===== src/rtl/fetch_stage.sv =====
// fetch_stage: instruction-fetch stage of the five-stage MIPS pipeline.
// Holds the PC, drives the instruction-memory word address, range-checks the
// fetch address and registers the fetched word into the F/D pipeline register.
//
// Pipeline control: stall and flush are level signals sampled at the rising
// edge. stall=1 holds every register (flush ignored that cycle); stall=0 with
// flush=1 advances the PC and loads a bubble into F/D; stall=0 with flush=0
// advances the PC and loads the fetched instruction. reset overrides both.
module fetch_stage #(
    parameter logic [31:0] PC_INIT = 32'h0000_3000,
    parameter logic [31:0] IM_BASE = 32'h0000_3000,
    parameter int          IM_AW   = 12
) (
    input  logic             clk,
    input  logic             reset,
    input  logic             stall,
    input  logic             flush,
    input  logic [31:0]      npc,
    input  logic [31:0]      im_rdata,
    output logic [31:0]      F_pc,
    output logic [IM_AW-1:0] im_addr,
    output logic [31:0]      D_instr,
    output logic [31:0]      D_pc,
    output logic [31:0]      D_pc8,
    output logic             D_valid,
    output logic             D_exc
);

    // One past the last legal byte address; 33 bits so it cannot wrap.
    localparam logic [32:0] IM_END = {1'b0, IM_BASE} + (33'd4 << IM_AW);

    logic              f_err;
    logic [IM_AW+1:0]  im_offset;
    logic [31:0]       fetched;

    // Fetch-address check and memory word index, both combinational on F_pc.
    // Only the low IM_AW+2 bits of the offset matter, and subtraction mod
    // 2^(IM_AW+2) yields the same bits as the full 32-bit subtraction.
    always_comb begin
        f_err     = (F_pc[1:0] != 2'b00)
                  | ({1'b0, F_pc} <  {1'b0, IM_BASE})
                  | ({1'b0, F_pc} >= IM_END);
        im_offset = F_pc[IM_AW+1:0] - IM_BASE[IM_AW+1:0];
        im_addr   = im_offset[IM_AW+1:2];
        fetched   = f_err ? 32'h0000_0000 : im_rdata;
    end

    // PC register and F/D pipeline register: reset > stall > flush > normal.
    always_ff @(posedge clk) begin
        if (reset) begin
            F_pc    <= PC_INIT;
            D_instr <= 32'h0000_0000;
            D_pc    <= 32'h0000_0000;
            D_pc8   <= 32'h0000_0000;
            D_valid <= 1'b0;
            D_exc   <= 1'b0;
        end else if (!stall) begin
            F_pc <= npc;
            D_pc <= F_pc;
            if (flush) begin
                D_instr <= 32'h0000_0000;
                D_pc8   <= 32'h0000_0000;
                D_valid <= 1'b0;
                D_exc   <= 1'b0;
            end else begin
                D_instr <= fetched;
                D_pc8   <= F_pc + 32'd8;
                D_valid <= 1'b1;
                D_exc   <= f_err;
            end
        end
    end

endmodule

===== config.mk =====
export PLATFORM = asap7
export DESIGN_NAME = fetch_stage
export DESIGN_NICKNAME = d
export VERILOG_FILES = /design/src/rtl/fetch_stage.sv
export SDC_FILE = /design/constraint.sdc
export NUM_CORES = 1
export LEC_CHECK = 0
export BUFFER_PORTS_ARGS = -buffer_cell BUFx3_ASAP7_75t_R
export CORE_MARGIN = 1.2
export CORE_UTILIZATION = 52
export CORNER = TC
export CTS_CLUSTER_SIZE = 20
export DETAILED_ROUTE_END_ITERATION = 6
export GPL_TIMING_DRIVEN = 0
export PLACE_DENSITY = 0.82
export SLEW_MARGIN = 0
export SYNTH_ARGS = -nofsm -noshare
export SYNTH_HDL_FRONTEND = slang
export SYNTH_SLANG_ARGS = --single-unit

===== constraint.sdc =====
# times in ps, capacitances in fF
create_clock -name clk -period 395 [get_ports clk]
set_input_delay 59.25 -clock clk [delete_from_list [all_inputs] [get_ports clk]]
set_output_delay 59.25 -clock clk [all_outputs]
set_load 2 [all_outputs]

===== asap7_excerpts/config.mk =====
# Some lines of asap7/config.mk
# A value set with ?= is a default, which the design's own settings replace.
export DONT_USE_CELLS          = *x1p*_ASAP7* *xp*_ASAP7*
export DONT_USE_CELLS          += SDF* ICG*
export IO_PLACER_H             ?= M4
export IO_PLACER_V             ?= M5
export PLACE_DENSITY ?= 0.60
export MIN_ROUTING_LAYER       ?= M2
export MIN_CLK_ROUTING_LAYER   ?= M4
export MAX_ROUTING_LAYER       ?= M7

===== asap7_excerpts/tech.lef =====
# Some lines of asap7/lef/asap7_tech_1x_201209.lef
LAYER M2
  TYPE ROUTING ;
  DIRECTION HORIZONTAL ;
  WIDTH 0.018 ;
  PITCH 0.045 0.036 ;
END M2
LAYER M3
  TYPE ROUTING ;
  DIRECTION VERTICAL ;
  PITCH 0.036 ;
  WIDTH 0.018 ;
END M3
LAYER M4
  TYPE ROUTING ;
  DIRECTION HORIZONTAL ;
  PITCH 0.048 ;
  WIDTH 0.024 ;
END M4
LAYER M5
  TYPE ROUTING ;
  DIRECTION VERTICAL ;
  PITCH 0.048 ;
  WIDTH 0.024 ;
END M5
LAYER M6
  TYPE ROUTING ;
  DIRECTION HORIZONTAL ;
  PITCH 0.064 ;
  WIDTH 0.032 ;
END M6
LAYER M7
  TYPE ROUTING ;
  DIRECTION VERTICAL ;
  PITCH 0.064 ;
  WIDTH 0.032 ;
  TYPE ROUTING ;
  DIRECTION VERTICAL ;
END M7
# Some lines of asap7/lef/asap7sc7p5t_28_R_1x_220121a.lef
SITE asap7sc7p5t
  CLASS CORE ;
  SIZE 0.054 BY 0.270 ;
END asap7sc7p5t

===== asap7_excerpts/setRC.tcl =====
# Some lines of asap7/setRC.tcl
# Resistance in kohm and capacitance in fF, per um of wire. Final timing uses extracted values instead.
set_layer_rc -layer M2 -resistance 4.62311E-02 -capacitance 1.84542E-01
set_layer_rc -layer M3 -resistance 3.63251E-02 -capacitance 1.53955E-01
set_layer_rc -layer M4 -resistance 2.03083E-02 -capacitance 1.89434E-01
set_layer_rc -layer M5 -resistance 1.93005E-02 -capacitance 1.71593E-01
set_layer_rc -layer M6 -resistance 1.18619E-02 -capacitance 1.76146E-01
set_layer_rc -layer M7 -resistance 1.25311E-02 -capacitance 1.47030E-01
set_wire_rc -signal -resistance 3.23151E-02 -capacitance 1.73323E-01
set_wire_rc -clock -resistance 5.13971E-02 -capacitance 1.44549E-01

===== asap7_excerpts/cells.lib =====
/* An excerpt, not the whole library; the values are those that the flow read. Cells: for some kinds
   of gate, the type with the most total area after synthesis of the first run. Some cells of the
   worst setup path after layout of the first run are included. Delay tables are given for some arcs
   of that path. Of an arc's conditions, only those that set its delay on the path are kept. All
   files have the units and conditions of the first. Everything else is left out. */
/* asap7/lib/NLDM/asap7sc7p5t_AO_RVT_TT_nldm_211120.lib.gz */
library (asap7sc7p5t_AO_RVT_TT_nldm_211120) {
  delay_model : table_lookup;
  capacitive_load_unit (1,ff);
  leakage_power_unit : "1pW";
  time_unit : "1ps";
  voltage_unit : "1V";
  nom_temperature : 25;
  nom_voltage : 0.7;
  operating_conditions (PVT_0P7V_25C) {
    process : 1;
    temperature : 25;
    voltage : 0.7;
  }
  lu_table_template (delay_template_7x7_x1) {
    variable_1 : input_net_transition;
    variable_2 : total_output_net_capacitance;
  }
  cell (AO32x1_ASAP7_75t_R) {
    area : 0.11664;
    leakage_power () {
      value : 118.948;
    }
    pin (Y) {
      direction : output;
      function : "(A1 * A2 * A3) + (B1 * B2)";
      timing () {
        related_pin : "A3";
        timing_sense : positive_unate;
        timing_type : combinational;
        when : "(A1 * A2 * B1 * !B2)";
        cell_rise (delay_template_7x7_x1) {
          index_1 ("5, 10, 20, 40, 80, 160, 320");
          index_2 ("0.72, 1.44, 2.88, 5.76, 11.52, 23.04, 46.08");
          values ( \
            "23.019, 26.7841, 33.2755, 45.1144, 68.019, 113.479, 204.242", \
            "24.0355, 27.7982, 34.2898, 46.131, 69.0381, 114.501, 205.263", \
            "25.7983, 29.5538, 36.0521, 47.8987, 70.8029, 116.276, 207.04", \
            "28.7988, 32.5942, 39.1622, 51.0518, 73.9808, 119.45, 210.213", \
            "33.3005, 37.2153, 43.8717, 55.961, 78.8958, 124.38, 215.181", \
            "39.5613, 43.6876, 50.5169, 62.6435, 85.6988, 131.285, 222.218", \
            "46.8478, 51.3698, 58.552, 70.9686, 94.1542, 139.777, 231.121" \
          );
        }
      }
    }
    pin (A1) {
      direction : input;
      capacitance : 0.502399;
    }
    pin (A2) {
      direction : input;
      capacitance : 0.416872;
    }
    pin (A3) {
      direction : input;
      capacitance : 0.465327;
    }
    pin (B1) {
      direction : input;
      capacitance : 0.443051;
    }
    pin (B2) {
      direction : input;
      capacitance : 0.401133;
    }
  }
}
/* asap7/lib/NLDM/asap7sc7p5t_OA_RVT_TT_nldm_211120.lib.gz */
library (asap7sc7p5t_OA_RVT_TT_nldm_211120) {
  cell (OA211x2_ASAP7_75t_R) {
    area : 0.11664;
    leakage_power () {
      value : 158.446;
    }
    pin (Y) {
      direction : output;
      function : "(A1 * B * C) + (A2 * B * C)";
    }
    pin (A1) {
      direction : input;
      capacitance : 0.488092;
    }
    pin (A2) {
      direction : input;
      capacitance : 0.516908;
    }
    pin (B) {
      direction : input;
      capacitance : 0.393812;
    }
    pin (C) {
      direction : input;
      capacitance : 0.404454;
    }
  }
}
/* asap7/lib/NLDM/asap7sc7p5t_SEQ_RVT_TT_nldm_220123.lib */
library (asap7sc7p5t_SEQ_RVT_TT_nldm_220123) {
  lu_table_template (delay_template_7x7) {
    variable_1 : input_net_transition;
    variable_2 : total_output_net_capacitance;
  }
  cell (DFFHQNx1_ASAP7_75t_R) {
    area : 0.2916;
    leakage_power () {
      value : 229.737;
    }
    pin (QN) {
      direction : output;
      function : "IQN";
      timing () {
        related_pin : "CLK";
        timing_sense : non_unate;
        timing_type : rising_edge;
        cell_fall (delay_template_7x7) {
          index_1 ("5, 10, 20, 40, 80, 160, 320");
          index_2 ("0.72, 1.44, 2.88, 5.76, 11.52, 23.04, 46.08");
          values ( \
            "45.3965, 50.6291, 58.9449, 71.3712, 92.0028, 130.155, 205.035", \
            "47.1353, 52.3665, 60.6831, 73.1098, 93.7363, 131.906, 206.78", \
            "50.4067, 55.6394, 63.9543, 76.3841, 97.0178, 135.181, 210.049", \
            "56.0443, 61.2689, 69.5821, 82.014, 102.663, 140.816, 215.688", \
            "63.7522, 69.0054, 77.3232, 89.7627, 110.403, 148.556, 223.446", \
            "74.2208, 79.4393, 87.7537, 100.194, 120.85, 159.017, 233.905", \
            "88.24, 93.4425, 101.744, 114.199, 134.848, 173.039, 247.907" \
          );
        }
      }
    }
    pin (CLK) {
      direction : input;
      capacitance : 0.474736;
    }
    pin (D) {
      direction : input;
      capacitance : 0.558822;
    }
    ff (IQN,IQNN) {
      clocked_on : "CLK";
      next_state : "!D";
    }
  }
}

### Cells and area after synthesis of the first run, for the excerpt's cell types

Cells by type
* DFFHQNx1: count 130, area 37.908 µm²
* OA211x2: count 62, area 7.232 µm²
* AO32x1: count 55, area 6.415 µm²
* other types (24): count 367, area 27.338 µm²
* total: count 614, area 78.892 µm²

### Worst setup path after layout of the first run, arc by arc

Extracted parasitics: loads include the wires, and delays are computed at the effective capacitance, not at the whole load.

* path type: reg2reg
* clock arrival at the launching flip-flop: 82.9 ps

Arcs
* DFFHQNx1: pins CLK->QN, edge in and out rise->fall, wire delay to the input 0.0 ps, input slew 13.9 ps, output load 3.27 fF, arc delay 63.5 ps
* OR4x2: pins B->Y, edge in and out fall->fall, wire delay to the input 0.2 ps, input slew 38.1 ps, output load 6.37 fF, arc delay 63.4 ps
* OR4x2: pins D->Y, edge in and out fall->fall, wire delay to the input 1.4 ps, input slew 36.5 ps, output load 6.57 fF, arc delay 64.5 ps
* OR5x1: pins C->Y, edge in and out fall->fall, wire delay to the input 1.3 ps, input slew 37.1 ps, output load 1.66 fF, arc delay 55.1 ps
* NAND2x1: pins B->Y, edge in and out fall->rise, wire delay to the input 0.1 ps, input slew 23.8 ps, output load 0.54 fF, arc delay 13.2 ps
* AO32x1: pins A3->Y, edge in and out rise->rise, wire delay to the input 0.0 ps, input slew 20.0 ps, output load 0.72 fF, arc delay 25.8 ps

* data arrival time: 371.5 ps
* required time: 462.6 ps
* setup slack: 91.1 ps

==> results.py, run 1 <==
metrics = {
    "outcome": {
        "outcome": "complete, no violations",
    },
    "clock_tree": {
        "cts_root_cell": "BUFx4_ASAP7_75t_R",
        "worstSkewPairLatency_ps": 83,
        "cts_inserted_buffers": 17,
        "clkTransAtPathRegs_ps": 14,
        "cts_num_sinks": 130,
        "clock_path_buffers": 2,
        "cts-htree-levels": 4,
        "cts_repair_resize_count": 0,
        "tritoncts": "done",
    },
    "timing": {
        "finalHoldWorstSlack_ps": 5.643,
        "tightestPinTransition_ps": 67.16,
        "period_minus_slack_ps": 303.9,
        "totalNegativeSetupSlack_ps": 0,
        "hold_viol_final": 0,
        "clock_skew_ps": 5.798,
        "rsz0062_at_grt": "false",
        "setup_viol": 0,
        "slew_viol_final": 0,
        "relSlewSlack": 0.7901,
        "layout_worst_path_cycle_share": 0.7693,
        "achievable-frequency_ghz": 3.291,
    },
    "critical_path": {
        "critPathRequiredTime_ps": 463,
        "cp_max_fo": 8,
        "r2r.worst_path.cells": 5,
        "cp.arrival_ps": 372,
        "startpoint_type": "flop",
        "worstSetupEndpointType": "flop",
        "critical_path_class": "flop to flop",
    },
    "floorplanning": {
        "core_um2": 148.9,
        "die_area_um2": 216.6,
        "fp.dieH_um": 14.72,
        "rows": 45,
        "start_util": 0.5297,
        "die-width_um": 14.72,
        "io_pins": 210,
    },
    "cells_and_area": {
        "syn_to_final_growth_pct": 35.52,
        "final_net_count": 941,
        "filler_cell_count": 718,
        "drive_gt1_frac": 0.5153,
        "fin_cells": 975,
        "insertedDiodeCount": 0,
    },
    "logic_synthesis": {
        "synth.yosys.warnings": 1,
        "synthesized_net_count": 682,
        "syn_avg_cell_area_um2": 0.1285,
        "netlist_top_cells_count": "132 x INVx1_ASAP7_75t_R, 130 x DFFHQNx1_ASAP7_75t_R, 62 x OA211x2_ASAP7_75t_R, 55 x AO32x1_ASAP7_75t_R, 48 x BUFx2_ASAP7_75t_R",
        "yosysSeqAreaShare": 0.4805,
        "ys_async_sr_fraction": 0,
        "netlist.top_cell.by_area": "DFFHQNx1_ASAP7_75t_R",
        "number_of_instances_in_the_synthesized_netlist": 614,
        "cell_with_the_most_instances_after_synthesis": "INVx1_ASAP7_75t_R",
        "ys_ff_latch": 130,
        "dominantRegCellSynth": "DFFHQNx1_ASAP7_75t_R",
        "largest_cells_by_area_after_synthesis": "DFFHQNx1_ASAP7_75t_R 48%, OA211x2_ASAP7_75t_R 9.2%, AO32x1_ASAP7_75t_R 8.1%, INVx1_ASAP7_75t_R 7.3%, NAND2x1_ASAP7_75t_R 5.2%",
        "post_synth_num_cell_types": 27,
        "synth.top_cell.area_share": 0.4805,
        "netlist_area_um2": 78.89,
    },
    "route": {
        "drt_wl_total_mm": 2.072,
        "drt-initial-drc-count": 215,
        "post_drt_wl_per_cell_um": 2.125,
        "antenna_left": 0,
        "drt_pass1_iterations": 4,
        "via_per_instance_ratio": 6.862,
        "route.vias.total": 6690,
        "drc": 0,
    },
    "placed_design": {
        "place_hpwl_mm": 1.599,
        "cell_total_after_placement": 912,
        "numPortBuffers": 208,
        "place_congestion": 0.5767,
    },
    "grt": {
        "grt_max_degree": 17,
        "grt_first_pass_wirelength_mm": 3.199,
        "grt.m2_usage": 0.2428,
        "grt_pass1_vias": 6372,
        "global_route.overflow_total": 0,
        "use_m3": 0.2322,
        "gr-max-usage-layer": "M2",
        "grt_util_m4": 0.05685,
        "grt_util_all_layers": 0.1165,
    },
    "power": {
        "power.total_uw": 941.8,
        "power.density_cell_area_mw_per_mm2": 8809,
        "leakagePower_uw": 0.1054,
        "vdd.ir_drop.worst_v": 0.003087,
    },
    "min_path": {
        "timing.hold.worst.class": "input pin to flop",
        "holdPathStages": 2,
    },
    "flow_run": {
        "cap_violations": 0,
    },
}
## power breakdown
part,total (uW),internal [uW],switching (uW)
Clock,379,233,146
Sequential,424,410,14.2
Combinational,139,75.7,62.8
Total,942,718,223
## metrics by stage
stage | area, um^2 | utilization | setup WS (ps)
6_report | 106.9 | 0.7179 | 91.14
4_1_cts | 106.9 | 0.7179 | 93.75
3_3_place_gp | 99.71 | 0.6695 | 95.19
2_1_floorplan | 78.89 | - | 110.0
3_5_place_dp | 99.71 | 0.6695 | 94.65
5_1_grt | 106.9 | 0.7179 | 86.99
## cell families (layout without fill, tap and decap cells)
group                     after synthesis  after routing  share of synthesized area
DFF                                   130            130                     0.4805
xor gates and xnor gates                8              8                    0.01682
AOI/OAI and AO/OA                     141            141                     0.2066
and+or+nand+nor                       149            149                     0.1711
buffers and inverters                 186            457                     0.1249
## layout by cell type, fill, tap and decap left out, types with 5 or more instances in the layout
master,instances
OR5x1_ASAP7_75t_R,5
NOR2x1_ASAP7_75t_R,6
AO32x1_ASAP7_75t_R,55
OA211x2_ASAP7_75t_R,62
DFFHQNx1_ASAP7_75t_R,130
OAI21x1_ASAP7_75t_R,8
OA21x2_ASAP7_75t_R,5
AO21x1_ASAP7_75t_R,5
NAND2x1_ASAP7_75t_R,47
OR3x1_ASAP7_75t_R,18
BUFx4f_ASAP7_75t_R,8
BUFx10_ASAP7_75t_R,17
BUFx3_ASAP7_75t_R,213
BUFx2_ASAP7_75t_R,83
OR2x2_ASAP7_75t_R,39
OR4x1_ASAP7_75t_R,8
INVx1_ASAP7_75t_R,132
AND2x2_ASAP7_75t_R,16
## per-layer routing
metal  routed length (um)  part of all wire
M7                      0                 0
M2                    670              0.32
M4                    335              0.16
M3                    987              0.48
M5                     78             0.038
M6                      0                 0
## critical path, cell delays in order (launching register included)
cell,delay (ps)
DFFHQNx1_ASAP7_75t_R,64
OR4x2_ASAP7_75t_R,63
OR4x2_ASAP7_75t_R,64
OR5x1_ASAP7_75t_R,55
NAND2x1_ASAP7_75t_R,13
AO32x1_ASAP7_75t_R,26
## sequential cells by signal (all words and copies together), names as in the netlist
signal / flops
D_pc8: 32
D_instr: 32
D_exc: 1
F_pc: 32
D_valid: 1
D_pc: 32
## cell type report
class	count	area, um^2	area share
repair buffers	240	20.53	0.1920
clock inverters	2	0.1458	0.001364
multi-input cells	298	31.13	0.2911
inverters	132	5.774	0.05400
clock buffers	29	4.724	0.04418
flip-flops and latches	130	37.91	0.3546
well taps	90	2.624	0.02455
plain buffers	54	4.082	0.03818
## worst paths after layout
path              slack (ps)         to  startpoint
setup / recovery          91  D_pc8[29]     F_pc[4]
hold / removal             6  D_pc8[17]       reset
setup reg to reg          91  D_pc8[29]     F_pc[4]
hold reg to reg           65  D_pc8[28]   D_pc8[28]
## what timing repair did
action                                 4_1_cts  5_1_grt
endpoints found under the hold margin       32        0
setup buffers                                0        0
hold buffers                                32        0
(Power assumes the default switching activity.)
==> run 2, diff against run 1 <==
CORE_UTILIZATION = 47   (was 52)
PLACE_DENSITY = 0.79   (was 0.82)
clock period = 262 ps   (was 395 ps; I/O delays follow)
==> results.py, run 2 (synthesis results as in run 1) <==
metrics = {
    "outcome": {
        "outcome": "complete, but fails checks",
        "violations": "negative setup slack",
    },
    "power": {
        "leakagePower_uw": 0.1190,
        "intPower_uw": 1153,
        "vdd.ir_drop.worst_v": 0.004867,
        "p_sw_uw": 343.3,
        "pwr-share-comb": 0.163,
        "switching_share": 0.2294,
        "clockPowerShare": 0.414,
        "sequentialPowerShare": 0.424,
        "power.density_cell_area_mw_per_mm2": 12980,
    },
    "clock_tree": {
        "worstSkewPairLatency_ps": 83,
        "cts-htree-levels": 4,
        "cts_num_sinks": 130,
        "cts_root_cell": "BUFx4_ASAP7_75t_R",
        "tritoncts": "done",
        "cts_inserted_buffers": 17,
        "clock_path_buffers": 2,
        "clkTransAtPathRegs_ps": 15,
    },
    "critical_path": {
        "cell_with_the_largest_stage_delay_on_the_worst_path": "OR4x2_ASAP7_75t_R",
        "cp.arrival_ps": 354,
        "crit_start": "F_pc[5]",
        "critical_path_class": "flop to flop",
        "worst_path_largest_cell_delay_ps": 56,
        "critPathRequiredTime_ps": 337,
        "worstSetupEndpointType": "flop",
        "timing.critical_path.max_delay_family": "simple AND/OR/NAND/NOR gates",
        "startpoint_type": "flop",
        "cp_cell_sequence": "OR4x2 -> OR3x1 -> BUFx6f -> OR3x2 -> OR3x1 -> AO32x1",
        "r2r-start": "F_pc[5]",
        "cp_max_fo": 6,
        "path_buf_inv": 1,
        "crit_path_frequent_cell": "OR3x1_ASAP7_75t_R",
    },
    "floorplanning": {
        "start_util": 0.4817,
        "core_um2": 163.8,
        "die_area_um2": 235.8,
        "die-width_um": 15.36,
        "io_pins": 210,
        "fp.dieH_um": 15.36,
        "rows": 47,
    },
    "placed_design": {
        "place_hpwl_mm": 1.603,
        "place_area_um2": 100.1,
        "place_congestion": 0.6166,
        "numPortBuffers": 208,
        "cell_total_after_placement": 916,
    },
    "timing": {
        "totalNegativeSetupSlack_ps": -511.7,
        "slew_viol_final": 0,
        "period_minus_slack_ps": 279.4,
        "layout_worst_path_cycle_share": 1.066,
        "relSlewSlack": 0.8095,
        "clock_skew_ps": 5.504,
        "rsz0062_at_grt": "true",
        "achievable-frequency_ghz": 3.579,
        "setup_viol": 45,
        "hold_viol_final": 0,
        "tightestPinTransition_ps": 60.96,
        "setup_slack_after_layout_ps": -17.42,
    },
    "route": {
        "drc": 0,
        "antenna_left": 0,
        "via_per_instance_ratio": 6.742,
        "m3RoutedLength_mm": 1.096,
        "m4WireLength_um": 310,
        "drt_wl_total_mm": 2.275,
        "drt-initial-drc-count": 156,
        "post_drt_wl_per_cell_um": 2.146,
        "route.vias.total": 7147,
        "drt_pass1_iterations": 4,
        "m2Wirelength_um": 772,
    },
    "flow_run": {
        "cap_violations": 0,
    },
    "cells_and_area": {
        "fin_cells": 1060,
        "drive_gt1_frac": 0.5714,
        "layout_commonest_cell": "BUFx3_ASAP7_75t_R",
        "syn_to_final_growth_pct": 46.13,
        "most-common-layout-cells": "249 x BUFx3_ASAP7_75t_R, 130 x DFFHQNx1_ASAP7_75t_R, 119 x INVx1_ASAP7_75t_R, 117 x BUFx2_ASAP7_75t_R, 62 x OA211x2_ASAP7_75t_R",
        "insertedDiodeCount": 0,
        "design_area_um2": 115.3,
        "final_net_count": 1025,
    },
    "grt": {
        "grt_first_pass_wirelength_mm": 3.393,
        "grt_pass1_vias": 6645,
        "grt_max_degree": 17,
        "grt_util_all_layers": 0.1153,
        "global_route.overflow_total": 0,
    },
    "min_path": {
        "timing.hold.worst.class": "input pin to flop",
        "hold_path_startpoint": "npc[1]",
    },
}
-- run 2: worst register-to-register path: cells and delay by family (launching register included) --
family	cells	stage delay, ps
simple gates	4	167
buf+inv	1	22
compound gates	1	29
flops	1	53
-- run 2: final timing paths --
| path | to | cells after the start | slack (ps) |
|---|---|---|---|
| min reg2reg | D_pc8[19] | 2 | 64 |
| min | F_pc[1] | 3 | 8 |
| max | D_pc8[31] | 6 | -17 |
| max reg2reg | D_pc8[31] | 6 | -17 |
-- run 2: power by group through the flow --
stage	Combinational (uW)	Sequential, uW	Clock, uW
floorplan	120	652	0
global placement	199	655	0
detailed placement	201	655	0
CTS	237	634	622
global route	254	634	642
finish	243	634	619
-- run 2: what timing repair did --
| item | in CTS | in global routing |
|---|---|---|
| hold buffers | 70 | 0 |
| gates cloned | 3 | 0 |
| endpoints found under the hold margin | 40 | 0 |
| setup buffers | 35 | 8 |
| pin swaps | 20 | 14 |
| resized for setup | 19 | 16 |
| setup endpoints to repair | 57 | 61 |
-- run 2: through the flow --
stage | total power [uW] | util | hold WS [ps] | worst slack [ps]
after CTS | 1494 | 0.6971 | 5.630 | -18.87
final | 1496 | 0.7039 | 7.999 | -17.42
after global routing | 1530 | 0.7039 | 3.483 | -20.61
after detailed placement | 856.0 | 0.6111 | 61.59 | -35.36
after floorplan | 771.8 | - | 45.93 | -17.55
after global placement | 853.8 | 0.6111 | 61.43 | -33.96
-- run 2: routing by layer --
metal  GRT usage  vias to the layer above  share of wire
M7             0                        -              0
M6             0                        0              0
M5       0.03520                        2          0.041
M4       0.04377                      140           0.14
M3        0.2381                      649           0.48
M2        0.2427                     3623           0.34
M1             -                     2733              -
-- run 2: area by class of cell --
type / instances / area (um^2)
tap: 94 / 2.741
fill: 767 / 48.49
inverter: 132 / 6.007
clock inverter: 1 / 0.07290
sequential: 130 / 37.91
buffer: 54 / 4.287
clock buffer: 27 / 5.161
multi-input combinational: 298 / 31.26
timing repair buffer: 324 / 27.85
==> run 3, diff against run 2 <==
ABC_CLOCK_PERIOD_IN_PS = 262   (was default)
CORE_MARGIN = 2.5   (was 1.2)
SKIP_CTS_REPAIR_TIMING = 1   (was default)
==> results.py, run 3 (synthesis results as in run 1) <==
metrics = {
    "outcome": {
        "outcome": "complete, but fails checks",
        "violations": "negative setup slack",
    },
    "critical_path": {
        "r2r-start": "F_pc[4]",
        "path_buf_inv": 0,
        "critical_path_depth": 5,
        "crit_path_frequent_cell": "OR4x2_ASAP7_75t_R",
        "timing.critical_path.max_delay_family": "simple AND/OR/NAND/NOR gates",
        "cell_with_the_largest_stage_delay_on_the_worst_path": "OR4x2_ASAP7_75t_R",
        "cp.arrival_ps": 370,
        "worstSetupEndpointType": "flop",
        "r2r_end": "D_pc8[20]",
        "worst_path_largest_cell_delay_ps": 63,
        "cp_max_fo": 7,
        "startpoint_type": "flop",
        "critical_path_class": "flop to flop",
        "reg2reg_slack_ps": -33,
        "critPathRequiredTime_ps": 337,
        "r2r.worst_path.cells": 5,
        "cp_cell_sequence": "OR4x2 -> OR4x2 -> OR3x1 -> XNOR2x1 -> AO32x1",
    },
    "timing": {
        "totalNegativeSetupSlack_ps": -926.0,
        "period_minus_slack_ps": 295.4,
        "layout_worst_path_cycle_share": 1.128,
        "clock_skew_ps": 5.608,
        "hold_viol_final": 0,
        "setup_slack_after_layout_ps": -33.41,
        "relSlewSlack": 0.8003,
        "setup_viol": 51,
        "finalHoldWorstSlack_ps": 7.521,
        "achievable-frequency_ghz": 3.385,
        "slew_viol_final": 0,
        "tightestPinTransition_ps": 63.92,
        "rsz0062_at_grt": "true",
    },
    "grt": {
        "grt_max_degree": 17,
        "grt_first_pass_wirelength_mm": 3.440,
        "global_route.overflow_total": 0,
        "grt_pass1_vias": 6013,
        "grt_util_all_layers": 0.08549,
    },
    "cells_and_area": {
        "layout_commonest_cell": "BUFx3_ASAP7_75t_R",
        "fin_cells": 1058,
        "syn_to_final_growth_pct": 44.97,
        "drive_gt1_frac": 0.5643,
        "most-common-layout-cells": "245 x BUFx3_ASAP7_75t_R, 129 x DFFHQNx1_ASAP7_75t_R, 126 x INVx1_ASAP7_75t_R, 118 x BUFx2_ASAP7_75t_R, 62 x OA211x2_ASAP7_75t_R",
        "insertedDiodeCount": 0,
        "final_net_count": 1019,
    },
    "floorplanning": {
        "io_pins": 210,
        "start_util": 0.4817,
        "rows": 47,
        "fp.dieH_um": 17.96,
        "die_area_um2": 322.4,
        "core_um2": 163.8,
        "die-width_um": 17.96,
    },
    "placed_design": {
        "place_worst_setup_slack_ps": -35.03,
        "place_hpwl_mm": 1.893,
        "cell_total_after_placement": 916,
        "numPortBuffers": 208,
        "place_congestion": 0.6095,
    },
    "power": {
        "switching_share": 0.2430,
        "power.density_cell_area_mw_per_mm2": 12540,
        "clockPowerShare": 0.388,
        "p_sw_uw": 348.5,
        "leakagePower_uw": 0.1172,
        "power.total_uw": 1434,
        "pwr-share-comb": 0.168,
        "sequentialPowerShare": 0.444,
        "intPower_uw": 1085,
        "vdd.ir_drop.worst_v": 0.003683,
    },
    "route": {
        "m4WireLength_um": 381,
        "drc": 0,
        "antenna_left": 0,
        "post_drt_wl_per_cell_um": 2.441,
        "drt_wl_total_mm": 2.583,
        "m3RoutedLength_mm": 1.179,
        "m2Wirelength_um": 879,
        "via_per_instance_ratio": 6.750,
        "route.vias.total": 7142,
        "drt-initial-drc-count": 173,
        "drt_pass1_iterations": 4,
    },
    "min_path": {
        "timing.hold.worst.class": "input pin to flop",
        "holdPathStages": 3,
        "holdPathEnd": "F_pc[0]",
        "hold_path_startpoint": "npc[0]",
    },
    "clock_tree": {
        "cts_root_cell": "BUFx4_ASAP7_75t_R",
        "clock_path_buffers": 2,
        "cts_num_sinks": 130,
        "tritoncts": "done",
        "cts_inserted_buffers": 17,
        "worstSkewPairLatency_ps": 83,
        "clkTransAtPathRegs_ps": 14,
        "cts-htree-levels": 4,
    },
    "flow_run": {
        "cap_violations": 0,
    },
}
## run 3: cell count changes in the layout (fill, tap and decap cells not counted), moves of 3 or more
cell and change:
INVx4_ASAP7_75t_R +3, BUFx4f_ASAP7_75t_R +3, BUFx10_ASAP7_75t_R -4, INVx2_ASAP7_75t_R -8, INVx1_ASAP7_75t_R +7, BUFx3_ASAP7_75t_R -4
## run 3: worst min-delay path, stage by stage
cell,delay [ps]
BUFx3_ASAP7_75t_R,12
OR2x2_ASAP7_75t_R,16
OA211x2_ASAP7_75t_R,22
## run 3: final cells by class
cell class	instances	area (um^2)
plain buffers	50	3.995
fillers	749	49.41
clock buffers	29	4.505
flip-flops and latches	130	37.92
inverters	132	5.963
multi-input cells	298	31.26
well taps	94	2.741
clock inverters	3	0.2187
repair buffers	322	27.76
## run 3: worst max-delay path by stage
stage               slack, ps         to    start
floorplan                 -18  D_pc8[29]  F_pc[4]
global placement          -34  D_pc8[29]  F_pc[4]
detailed placement        -35  D_pc8[29]  F_pc[4]
CTS                       -39  D_pc8[20]  F_pc[4]
global route              -36  D_pc8[20]  F_pc[4]
finish                    -33  D_pc8[20]  F_pc[4]
## run 3: layer usage
metal	vias to the layer above	track usage	part of all wire
M1	2724	-	-
M7	-	0	0
M5	0	0.03437	0.055
M6	0	0	0
M2	3679	0.1673	0.34
M3	619	0.1571	0.46
M4	120	0.06316	0.15
## run 3: power groups by stage
stage | Sequential [uW] | Combinational, uW | Clock (uW)
6_report | 637 | 240 | 556
2_1_floorplan | 652 | 120 | 0
4_1_cts | 639 | 204 | 561
3_3_place_gp | 654 | 202 | 0
5_1_grt | 637 | 251 | 581
3_5_place_dp | 655 | 204 | 0
## run 3: stage by stage
| stage | instance area, um^2 | utilization |
|---|---|---|
| 2_1_floorplan | 79.14 | - |
| 3_3_place_gp | 100.1 | 0.6111 |
| 3_5_place_dp | 100.1 | 0.6111 |
| 4_1_cts | 104.8 | 0.6399 |
| 5_1_grt | 114.4 | 0.6983 |
| 6_report | 114.4 | 0.6983 |
